File: src/rtl/safecrack_lock_ctrl.sv
// Keypad lock controller: code entry with sticky mismatch, failure counting with timed
// lockout, idle discard of partial entries, and in-place reprogramming while open.
module safecrack_lock_ctrl #(
    parameter int unsigned CODE_LEN  = 3,
    parameter int unsigned BTN_W     = 4,
    parameter int unsigned MAX_ERR   = 3,
    parameter int unsigned LOCK_SECS = 10,
    parameter int unsigned IDLE_SECS = 5,
    parameter logic [CODE_LEN*BTN_W-1:0] DEFAULT_CODE = {4'b0111, 4'b1101, 4'b1101}
) (
    input  logic                 clk,
    input  logic                 rst,
    input  logic                 tick,
    input  logic [BTN_W-1:0]     btn,
    input  logic                 ms,
    input  logic                 relock,
    output logic                 unlocked,
    output logic                 prog,
    output logic                 locked_out,
    output logic [MAX_ERR-1:0]   leds_erros,
    output logic [LOCK_SECS-1:0] leds_segundos
);

    localparam int unsigned IDX_W  = (CODE_LEN > 1) ? $clog2(CODE_LEN) : 1;
    localparam int unsigned ERR_W  = $clog2(MAX_ERR + 1);
    localparam int unsigned SEC_W  = $clog2(LOCK_SECS + 1);
    localparam int unsigned IDLE_W = (IDLE_SECS > 0) ? $clog2(IDLE_SECS + 1) : 1;
    localparam bit          IDLE_EN = (IDLE_SECS > 0);

    typedef enum logic [1:0] {
        ST_ENTRY   = 2'd0,
        ST_OPEN    = 2'd1,
        ST_PROG    = 2'd2,
        ST_LOCKOUT = 2'd3
    } state_e;

    state_e             state_q, state_d;
    logic [BTN_W-1:0]   btn_prev_q;
    logic [IDX_W-1:0]   idx_q, idx_d;
    logic               mismatch_q, mismatch_d;
    logic [ERR_W-1:0]   err_cnt_q, err_cnt_d;
    logic [SEC_W-1:0]   sec_cnt_q, sec_cnt_d;
    logic [IDLE_W-1:0]  idle_cnt_q, idle_cnt_d;
    logic [BTN_W-1:0]   code_q [CODE_LEN];
    logic [BTN_W-1:0]   code_d [CODE_LEN];
    logic [BTN_W-1:0]   shadow_q [CODE_LEN];
    logic [BTN_W-1:0]   shadow_d [CODE_LEN];

    logic                 unlocked_d, prog_d, locked_out_d;
    logic [MAX_ERR-1:0]   leds_erros_d;
    logic [LOCK_SECS-1:0] leds_segundos_d;

    logic               press;
    logic               last_digit;
    logic               digit_bad;
    logic               idle_hit;
    logic [ERR_W-1:0]   err_inc;

    // Next-state, counters and registered-output decode
    always_comb begin
        state_d    = state_q;
        idx_d      = idx_q;
        mismatch_d = mismatch_q;
        err_cnt_d  = err_cnt_q;
        sec_cnt_d  = sec_cnt_q;
        idle_cnt_d = idle_cnt_q;
        code_d     = code_q;
        shadow_d   = shadow_q;

        press      = (btn != '0) && (btn_prev_q == '0);
        last_digit = (idx_q == IDX_W'(CODE_LEN - 1));
        digit_bad  = (btn != code_q[idx_q]);
        err_inc    = (err_cnt_q == ERR_W'(MAX_ERR)) ? err_cnt_q : err_cnt_q + ERR_W'(1);

        // Idle seconds only accumulate while a partial entry is pending
        if (press || (idx_q == '0) || !IDLE_EN) begin
            idle_cnt_d = '0;
        end else if (tick) begin
            idle_cnt_d = idle_cnt_q + IDLE_W'(1);
        end
        idle_hit = IDLE_EN && (idx_q != '0) && tick && !press &&
                   (idle_cnt_q == IDLE_W'(IDLE_SECS - 1));

        case (state_q)
            ST_ENTRY: begin
                if (press) begin
                    if (last_digit) begin
                        idx_d      = '0;
                        mismatch_d = 1'b0;
                        if (!(mismatch_q || digit_bad)) begin
                            state_d   = ST_OPEN;
                            err_cnt_d = '0;
                        end else begin
                            err_cnt_d = err_inc;
                            if (err_inc == ERR_W'(MAX_ERR)) begin
                                state_d   = ST_LOCKOUT;
                                sec_cnt_d = '0;
                            end
                        end
                    end else begin
                        idx_d      = idx_q + IDX_W'(1);
                        mismatch_d = mismatch_q || digit_bad;
                    end
                end else if (idle_hit) begin
                    idx_d      = '0;
                    mismatch_d = 1'b0;
                end
            end
            ST_OPEN: begin
                idx_d = '0;
                if (relock) begin
                    state_d = ST_ENTRY;
                end else if (ms) begin
                    state_d = ST_PROG;
                end
            end
            ST_PROG: begin
                if (!ms) begin
                    state_d = ST_OPEN;
                    idx_d   = '0;
                end else if (press) begin
                    shadow_d[idx_q] = btn;
                    if (last_digit) begin
                        code_d        = shadow_q;
                        code_d[idx_q] = btn;
                        state_d       = ST_ENTRY;
                        idx_d         = '0;
                    end else begin
                        idx_d = idx_q + IDX_W'(1);
                    end
                end else if (idle_hit) begin
                    state_d = ST_OPEN;
                    idx_d   = '0;
                end
            end
            ST_LOCKOUT: begin
                if (tick) begin
                    if (sec_cnt_q == SEC_W'(LOCK_SECS - 1)) begin
                        state_d   = ST_ENTRY;
                        err_cnt_d = '0;
                        sec_cnt_d = '0;
                    end else begin
                        sec_cnt_d = sec_cnt_q + SEC_W'(1);
                    end
                end
            end
            default: begin
                state_d = ST_ENTRY;
                idx_d   = '0;
            end
        endcase

        unlocked_d   = (state_d == ST_OPEN);
        prog_d       = (state_d == ST_PROG);
        locked_out_d = (state_d == ST_LOCKOUT);
        for (int unsigned i = 0; i < MAX_ERR; i++) begin
            leds_erros_d[i] = (32'(err_cnt_d) > i);
        end
        for (int unsigned i = 0; i < LOCK_SECS; i++) begin
            leds_segundos_d[i] = (32'(sec_cnt_d) > i);
        end
    end

    // State, datapath and output registers
    always_ff @(posedge clk or negedge rst) begin
        if (!rst) begin
            state_q       <= ST_ENTRY;
            btn_prev_q    <= '0;
            idx_q         <= '0;
            mismatch_q    <= 1'b0;
            err_cnt_q     <= '0;
            sec_cnt_q     <= '0;
            idle_cnt_q    <= '0;
            for (int unsigned i = 0; i < CODE_LEN; i++) begin
                code_q[i]   <= DEFAULT_CODE[(CODE_LEN - 1 - i) * BTN_W +: BTN_W];
                shadow_q[i] <= '0;
            end
            unlocked      <= 1'b0;
            prog          <= 1'b0;
            locked_out    <= 1'b0;
            leds_erros    <= '0;
            leds_segundos <= '0;
        end else begin
            state_q       <= state_d;
            btn_prev_q    <= btn;
            idx_q         <= idx_d;
            mismatch_q    <= mismatch_d;
            err_cnt_q     <= err_cnt_d;
            sec_cnt_q     <= sec_cnt_d;
            idle_cnt_q    <= idle_cnt_d;
            code_q        <= code_d;
            shadow_q      <= shadow_d;
            unlocked      <= unlocked_d;
            prog          <= prog_d;
            locked_out    <= locked_out_d;
            leds_erros    <= leds_erros_d;
            leds_segundos <= leds_segundos_d;
        end
    end

endmodule

File: config.mk
export PLATFORM = asap7
export DESIGN_NAME = safecrack_lock_ctrl
export DESIGN_NICKNAME = d
export VERILOG_FILES = /design/src/rtl/safecrack_lock_ctrl.sv
export SDC_FILE = /design/constraint.sdc
export NUM_CORES = 1
export LEC_CHECK = 0
export ABC_AREA = 1
export BUFFER_PORTS_ARGS = -buffer_cell BUFx2_ASAP7_75t_R
export CAP_MARGIN = 20
export CORE_MARGIN = 1
export CORE_UTILIZATION = 45
export CORNER = TC
export CTS_CLUSTER_DIAMETER = 25
export DETAILED_ROUTE_END_ITERATION = 10
export RECOVER_POWER = 50
export SLEW_MARGIN = 20
export SYNTH_ARGS = -nofsm -noshare
export SYNTH_HDL_FRONTEND = slang
export SYNTH_SLANG_ARGS = --single-unit
File: constraint.sdc
# times in ps, capacitances in fF
create_clock -name clk -period 383 [get_ports clk]
set_clock_uncertainty 5 [all_clocks]
set_input_delay 76.6 -clock clk [delete_from_list [all_inputs] [get_ports clk]]
set_output_delay 76.6 -clock clk [all_outputs]
set_load 1 [all_outputs]
Yosys cells after proc, flatten, opt, wreduce, memory -nomap -nowiden
Index checks and enable logic that the tools add are counted.

Flip-flop bits (word level): 58. Word-level logic and storage cells: 112.

Add/subtract/negate cells: 4. Order comparisons: 15. Equality and inequality tests: 12. Mux-type cells: 43. Bitwise gates (word level): 1. Reductions and logical operators: 19.

Operators with widths (number): $mux W2 (22); $mux W4 (9); $gt A4 B3 Y1 const B (4); $eq A2 B2 Y1 const B (7); $bwmux W12 (1); $bmux W4 S2 (1); $demux W4 S2 (1); $gt A4 B1 Y1 const B (2); $gt A4 B2 Y1 const B (2); $gt A4 B4 Y1 const B (2); $pmux W2 S4 (1); $pmux W4 S2 (1); $mux W3 (2); $pmux W2 S3 (1); $reduce_bool A2 Y1 (3); $logic_and A1 B1 Y1 (5); $add A2 B1 Y2 const B (2); $add A4 B1 Y4 const B (1); $eq A2 B1 Y1 const B (2); $eq A4 B4 Y1 const B (1); $gt A2 B1 Y1 const B (2); $logic_not A2 Y1 (2); $logic_not A4 Y1 (1); $ne A4 B4 Y1 (1); 15 further kinds (18).

Depth between registers and ports, before layout
Gate-level depths: netlist (run 1).

Word-level depth: 11. Mapped depth: 12. Depth with buffers taken out: 11.

Worst setup path before layout (run 1)
No wires, ideal clock.

Path type: input -> register. From: in btn[2]. To: reg leds_segundos[4]. Setup time: 26.5 ps. Arrival time: 306.2 ps. Required time: 351.5 ps. Slack: 45.3 ps. Stages: 8. Cells stage by stage: OR4x1 -> NAND2x2 -> NOR2x1 -> NAND2x1 -> AOI21x1 -> OAI21x1 -> INVx1 -> OAI21x1.

Longest elaborated chain between the ends: 7. Elaborated cells between the ends (all ways): 9. Classes of those cells: order compare: 1; eq/ne: 1; mux: 4; reduce/logical: 3.

Ends and longest elaborated chain: from (decl) (line 14) `input logic [BTN_W-1:0] btn,`; $ne A4 B4 Y1 (line 72) `digit_bad = (btn != code_q[idx_q]);`; $logic_or A1 B1 Y1 (line 90) `if (!(mismatch_q || digit_bad)) begin`; $mux W4 (line 90); $mux W4 (line 87) `if (last_digit) begin`; $mux W4 * (line 86) `if (press) begin`; $pmux W4 S2 * (line 84) `case (state_q)`; named net sec_cnt_d[2] (line 42) `logic [SEC_W-1:0] sec_cnt_q, sec_cnt_d;`; $gt A4 B3 Y1 * (line 160) `leds_segundos_d[i] = (32'(sec_cnt_d) > i);`; named net leds_segundos_d[4] (line 51) `logic [LOCK_SECS-1:0] leds_segundos_d;`; to (signal assigned) (line 197) `leds_segundos <= leds_segundos_d;`; to (decl) (line 21) `output logic [LOCK_SECS-1:0] leds_segundos`.

The timed path passes the listed nets; every way through them passes the cells marked *. A chain may end at the register's enable or synchronous reset.

Worst setup path after layout (run 1)
From: reg idx_q[0]. To: reg leds_segundos[0].

Longest elaborated chain between the ends: 11. Elaborated cells between the ends (all ways): 12. Classes of those cells: order compare: 1; eq/ne: 2; mux: 7; bitwise: 1; reduce/logical: 1.

Ends and longest elaborated chain: from (decl) (line 39) `logic [IDX_W-1:0] idx_q, idx_d;`; from (signal assigned) (line 186) `idx_q <= idx_d;`; $not A2 Y3 (implied by the code) (line 72); $bmux W4 S2 (line 72); $mux W4 (implied by the code) (2 in a row) (line 72); $ne A4 B4 Y1 (line 72); $logic_or A1 B1 Y1 (line 90); $mux W4 (line 90); $mux W4 * (line 87); $mux W4 * (line 86); $pmux W4 S2 * (line 84); named net sec_cnt_d[2] (line 42); $gt A4 B1 Y1 * (line 160); named net leds_segundos_d[0] (line 51).

The timed path passes the listed nets; every way through them passes the cells marked *. The select of a mux whose other input is x is not followed.

==> results of run 1 <==
-- sequential cells by signal, summed over array words and instances (netlist names), 2 cells and up --
register and flops:
code_q 12, err_cnt_q 2, state_q 2, leds_erros 2, leds_segundos 9, idle_cnt_q 3
sec_cnt_q 4, shadow_q 8, idx_q 2, btn_prev_q 4
-- cell usage after synthesis (all sizes together) --
library cell | number | area, um^2
INV | 65 | 2.97
DFFASRHQN | 52 | 19.7
NOR2 | 50 | 4.61
AO21 | 29 | 2.54
NAND2 | 27 | 2.48
OA21 | 18 | 1.84
OAI21 | 14 | 1.63
AND3 | 9 | 0.787
BUF | 9 | 0.860
AND2 | 8 | 0.700
AOI21 | 8 | 0.933
NAND3 | 5 | 0.802
AND4 | 3 | 0.321
OR3 | 3 | 0.262
OR4 | 3 | 0.321
AOI22 | 2 | 0.292
NOR3 | 2 | 0.321
OAI22 | 2 | 0.292
XOR2 | 2 | 0.321
AO22 | 1 | 0.131
OA22 | 1 | 0.146
OR2 | 1 | 0.0875
TIEHI | 1 | 0.0437
XNOR2 | 1 | 0.160
-- stage by stage --
stage,area (um^2),total power [mW]
after floorplan,44.8,0.438
after CTS,49.1,0.552
after global placement,48.4,0.477
after global routing,49.3,0.576
final,49.3,0.552
after detailed placement,48.4,0.478
-- critical path, cell delays in order (launching register included) --
cell                     delay (ps)
DFFASRHQNx1_ASAP7_75t_R          95
BUFx3_ASAP7_75t_R                33
OR2x2_ASAP7_75t_R                23
AOI21x1_ASAP7_75t_R              17
OA21x2_ASAP7_75t_R               27
NOR2x1_ASAP7_75t_R               15
NOR2x2_ASAP7_75t_R               21
AOI21x1_ASAP7_75t_R              25
OAI21x1_ASAP7_75t_R              44
NOR2x2_ASAP7_75t_R               24
NAND2x1_ASAP7_75t_R              17
-- report_power, final --
part | total [mW] | switching (mW) | internal [mW]
Sequential | 0.205 | 0.0251 | 0.180
Clock | 0.0762 | 0.0502 | 0.0260
Combinational | 0.271 | 0.160 | 0.111
Total | 0.552 | 0.235 | 0.317
-- cells by family after synthesis --
kind of cell | synth area share
simple gates | 0.251
compound gates | 0.183
buf+inv | 0.0901
flops | 0.463
xor+xnor | 0.0113
other cells | 0.00103
-- what timing repair did --
item                                   CTS  global route
setup endpoints to repair                0             7
gates resized for setup                  0             1
setup buffers                            0             2
endpoints found under the hold margin    0             0
-- final timing paths --
| kind | end | depth (start not counted) | start |
|---|---|---|---|
| setup reg to reg | leds_segundos[0] | 10 | idx_q[0] |
| hold reg to reg | code_q[2] | 2 | code_q[2] |
| setup / recovery | leds_segundos[0] | 10 | idx_q[0] |
| min in group asynchronous | btn_prev_q[1] | 1 | rst |
| max in group asynchronous | sec_cnt_q[0] | 2 | rst |
| hold / removal | btn_prev_q[0] | 1 | btn[0] |
-- metal layers --
layer,up-vias,part of all wire,global-route usage
M1,1098,-,-
M2,1463,0.44,0.159
M3,95,0.47,0.127
M4,22,0.063,0.0170
M5,0,0.029,0.0170
M6,0,0,0
M7,-,0,0
-- cell usage in the layout (no fill, tap or decap), drive strengths merged --
master,instances
TIEHI,52
AO21,29
OAI22,2
AND3,9
AOI22,2
OR4,3
XOR2,2
AO22,1
BUF,41
OA22,1
OR3,3
OAI21,14
AND4,3
AOI21,8
XNOR2,1
NOR3,2
OR2,1
NAND3,5
NOR2,50
AND2,8
INV,66
NAND2,27
OA21,18
DFFASRHQN,52
-- cell type report --
class / instances / share of cell area
tie cells: 52 / 0.0462
clock inverters: 1 / 0.00178
flip-flops and latches: 52 / 0.400
inverters: 65 / 0.0607
repair buffers: 34 / 0.0527
well taps: 70 / 0.0414
multi-input cells: 189 / 0.385
clock buffers: 7 / 0.0124
==> results.tsv, run 1 <==
metric	value	unit
wl_m2	300	um
ctsLongestPathBuffers	2	
worstPathRequired	418	ps
htree_levels	2	
cp-start-kind	flip-flop	
grt_pass1_wl	1160	um
worst-path-max-fanout	5	
placed_cells_incl_taps	460	
final-instance-count-excl-fill	470	
holdWs	12.3	ps
path_class	flip-flop to flip-flop	
layout.nets	408	
utilization	0.540	
register_area	19.7	um^2
m3_layer_wire_length_in_the_routed_design	321	um
clk_pin_slew_worst_paths	48	ps
synth.cell_area	42.6	um^2
hold_removal_path_class	primary input to flip-flop	
first_global_vias	2591	
io_pins	25	
routability_cong	0.515	
dr_total_vias	2678	
finalWorstPathRequiredPeriod	370	ps
final_setup_slack_of_the_worst_path	13.2	ps
clock.fmax	2700	MHz
dr_wl_m4	43	um
grt.total_usage	0.0652	
placeableCoreArea	91.3	um^2
route.detailed.drc	0	
wirelength	686	um
initialDrtViolationCount	54	
die_y	11.7	um
run_status	completed	
fillerInstances	533	
drt_first_pass_iters	3	
power-per-cell-area	11200	nW/um^2
netlist_instances	316	
power.static_leakage	35.2	nW
endpoint_kind	flip-flop	
globalRoute.totalOverflow	0	
io_buffers	24	
insertion_delay	59	ps
cts-root-buf	BUFx2_ASAP7_75t_R	
antennaDiodeCount	0	
tritoncts	done	
postSynthRegisterBits	52	
fp.dieW	11.7	um
vias_per_cell	5.70	
slew_headroom	0.418	
cap_violations	0	
numCtsBuffers	5	
detailed_place_hpwl	524	um
period_share	0.965	
worst_ir_drop_vdd	2.83	mV
antenna_violating_nets_post_route	0	
synth_area_per_cell	0.135	um^2
synth-warning-count	1	
synth.yosys.seq_area_share	0.463	
multiInputGateArea	19.0	um^2
area.growth.synth_to_final	15.8	%
reg2reg_slack	13	ps
drv_slew	0	
report.final.hold_viol_count	0	
dp_slack	10.3	ps
grt_start_max_net_pins	41	
cts_sink_cnt	52	
setup_violations	0	
worst_slew_pin_slew	186	ps
setup-tns-final	0	ps
cts_hold_repair.buffers	0	
worst_ep_arrival_time	404	ps
post_drt_wl_per_cell	1.46	um
initial_standard_cell_utilization_of_the_core	0.466	
die-area	137	um^2
row_count	35	
drive_gt1_frac	0.215	
yosys.cell_types.count	33	
(Power assumes the default switching activity.)
==> run 2: changes to the inputs <==
--- a/config.mk
+++ b/config.mk
@@ -8,11 +8,15 @@
 export ABC_AREA = 1
 export BUFFER_PORTS_ARGS = -buffer_cell BUFx2_ASAP7_75t_R
 export CAP_MARGIN = 20
+export CELL_PAD_IN_SITES_DETAIL_PLACEMENT = 2
+export CELL_PAD_IN_SITES_GLOBAL_PLACEMENT = 2
 export CORE_MARGIN = 1
-export CORE_UTILIZATION = 45
+export CORE_UTILIZATION = 40
 export CORNER = TC
 export CTS_CLUSTER_DIAMETER = 25
 export DETAILED_ROUTE_END_ITERATION = 10
+export MAX_ROUTING_LAYER = M5
+export PLACE_DENSITY_LB_ADDON = 0.1
 export RECOVER_POWER = 50
 export SLEW_MARGIN = 20
 export SYNTH_ARGS = -nofsm -noshare
==> run 2 against run 1 <==
Compared with the run above:
- clock-buffer cell count is the same
- hold slack gained 0.83 ps
- utilization shrank 5.6 points
- routed wire length grew 15%
- combinational power grew 3%
- power grew 2.6%
- non-clock buffer count is the same
- via count grew 4.1%
- cell area grew 0.62%
- clock power grew 14%
- global-route usage grew 2.4 points
- cell count grew 0.85%
==> results.tsv, run 2 (same netlist as run 1, synthesis figures left out) <==
metric	value	unit
ctsLongestPathBuffers	2	
path_class	flip-flop to flip-flop	
power-per-cell-area	11400	nW/um^2
final-instance-count-excl-fill	474	
run_status	completed	
wirelength	790	um
report.final.hold_viol_count	0	
initial_standard_cell_utilization_of_the_core	0.415	
setup_violations	0	
htree_levels	2	
globalRoute.totalOverflow	0	
vias_per_cell	5.88	
io_buffers	24	
worst_ep_arrival_time	389	ps
die_y	12.3	um
hold_removal_path_class	primary input to flip-flop	
cts-resized-gates	0	
drv_slew	0	
antennaDiodeCount	0	
placeableCoreArea	102	um^2
post_drt_wl_per_cell	1.67	um
cp-start-kind	flip-flop	
area.growth.synth_to_final	16.5	%
insertion_delay	60	ps
period_share	0.922	
finalWorstPathRequiredPeriod	353	ps
worstPathRequired	418	ps
endpoint_kind	flip-flop	
routability_cong	0.560	
setup-tns-final	0	ps
cap_violations	0	
worst_ir_drop_vdd	3.03	mV
die-area	152	um^2
rsz0062_at_grt	no	
slew_headroom	0.472	
grt.total_usage	0.0895	
drt_first_pass_iters	2	
numCtsBuffers	5	
antenna_violating_nets_post_route	0	
detailed_place_hpwl	624	um
placed_cells_incl_taps	465	
row_count	37	
tritoncts	done	
first_global_vias	2841	
dr_total_vias	2788	
clock.fmax	2830	MHz
worst_slew_pin_slew	169	ps
layout.cells.most_common	INVx1_ASAP7_75t_R	
cts_hold_repair.buffers	0	
worst-path-max-fanout	7	
layout.nets	408	
io_pins	25	
largest_register_ffs	12	
largest-register	code_q	
power.static_leakage	35.5	nW
grt_start_max_net_pins	34	
drive_gt1_frac	0.213	
cts_sink_cnt	52	
biggestRegsByFlops	code_q x12, leds_segundos x9, shadow_q x8	
layout_common_cells	INVx1_ASAP7_75t_R, DFFASRHQNx1_ASAP7_75t_R, TIEHIx1_ASAP7_75t_R, NOR2x1_ASAP7_75t_R, BUFx2_ASAP7_75t_R	
clk_pin_slew_worst_paths	48	ps
cts-root-buf	BUFx2_ASAP7_75t_R	
initialDrtViolationCount	54	
grt_pass1_wl	1340	um
fp.dieW	12.3	um
route.detailed.drc	0	
run 2: layout make-up:
type	instances	area [um^2]
timing repair buffer	34	2.64
sequential	52	19.7
multi-input combinational	189	19.0
fill	723	52.9
tap	74	2.16
inverter	65	2.97
clock inverter	1	0.117
clock buffer	7	0.744
tie	52	2.27
run 2: metrics by stage:
stage	power, mW	hold WS (ps)	area, um^2	utilization	worst slack (ps)
after global placement	0.478	68.2	48.6	0.474	25.4
after global routing	0.592	6.80	49.6	0.484	11.4
final	0.566	13.1	49.6	0.484	29.7
after CTS	0.568	10.1	49.5	0.483	11.6
after floorplan	0.438	44.9	44.8	-	45.3
after detailed placement	0.483	69.1	48.6	0.474	15.2
run 2: routing by layer:
metal / vias up / track usage / wire length, um
M1: 1098 / - / -
M2: 1585 / 0.156 / 336
M3: 83 / 0.145 / 395
M4: 22 / 0.0169 / 38
M5: 0 / 0.0161 / 19
M6: 0 / - / 0
M7: - / - / 0
run 2: power breakdown:
| group | switching (mW) | internal [mW] | total (mW) |
|---|---|---|---|
| sequential | 0.0216 | 0.180 | 0.201 |
| clock | 0.0523 | 0.0350 | 0.0872 |
| combinational | 0.167 | 0.111 | 0.278 |
run 2: repair_timing:
action,in CTS,in global routing
setup buffers,0,1
endpoints found under the hold margin,0,0
setup endpoints to repair,0,6
run 2: worst paths after layout:
check | from | endpoint | slack (ps) | depth (start not counted)
min in group asynchronous | rst | shadow_q[7] | 29 | 1
worst min register to register | code_q[2] | code_q[2] | 65 | 2
worst min-delay path | btn[0] | btn_prev_q[0] | 13 | 1
max in group asynchronous | rst | leds_segundos[5] | 227 | 2
worst max-delay path | idx_q[0] | leds_segundos[4] | 30 | 12
worst max register to register | idx_q[0] | leds_segundos[4] | 30 | 12
run 2: worst max-delay path: stages (launching register included):
cell and delay [ps]:
DFFASRHQNx1_ASAP7_75t_R 69, BUFx6f_ASAP7_75t_R 26, INVx6_ASAP7_75t_R 12, NOR2x2_ASAP7_75t_R 22, NAND2x2_ASAP7_75t_R 20, INVx1_ASAP7_75t_R 13
OAI21x1_ASAP7_75t_R 15, NAND3x1_ASAP7_75t_R 16, NOR2x2_ASAP7_75t_R 20, AOI21x1_ASAP7_75t_R 25, OAI21x1_ASAP7_75t_R 42, INVx1_ASAP7_75t_R 28
OAI21x1_ASAP7_75t_R 17
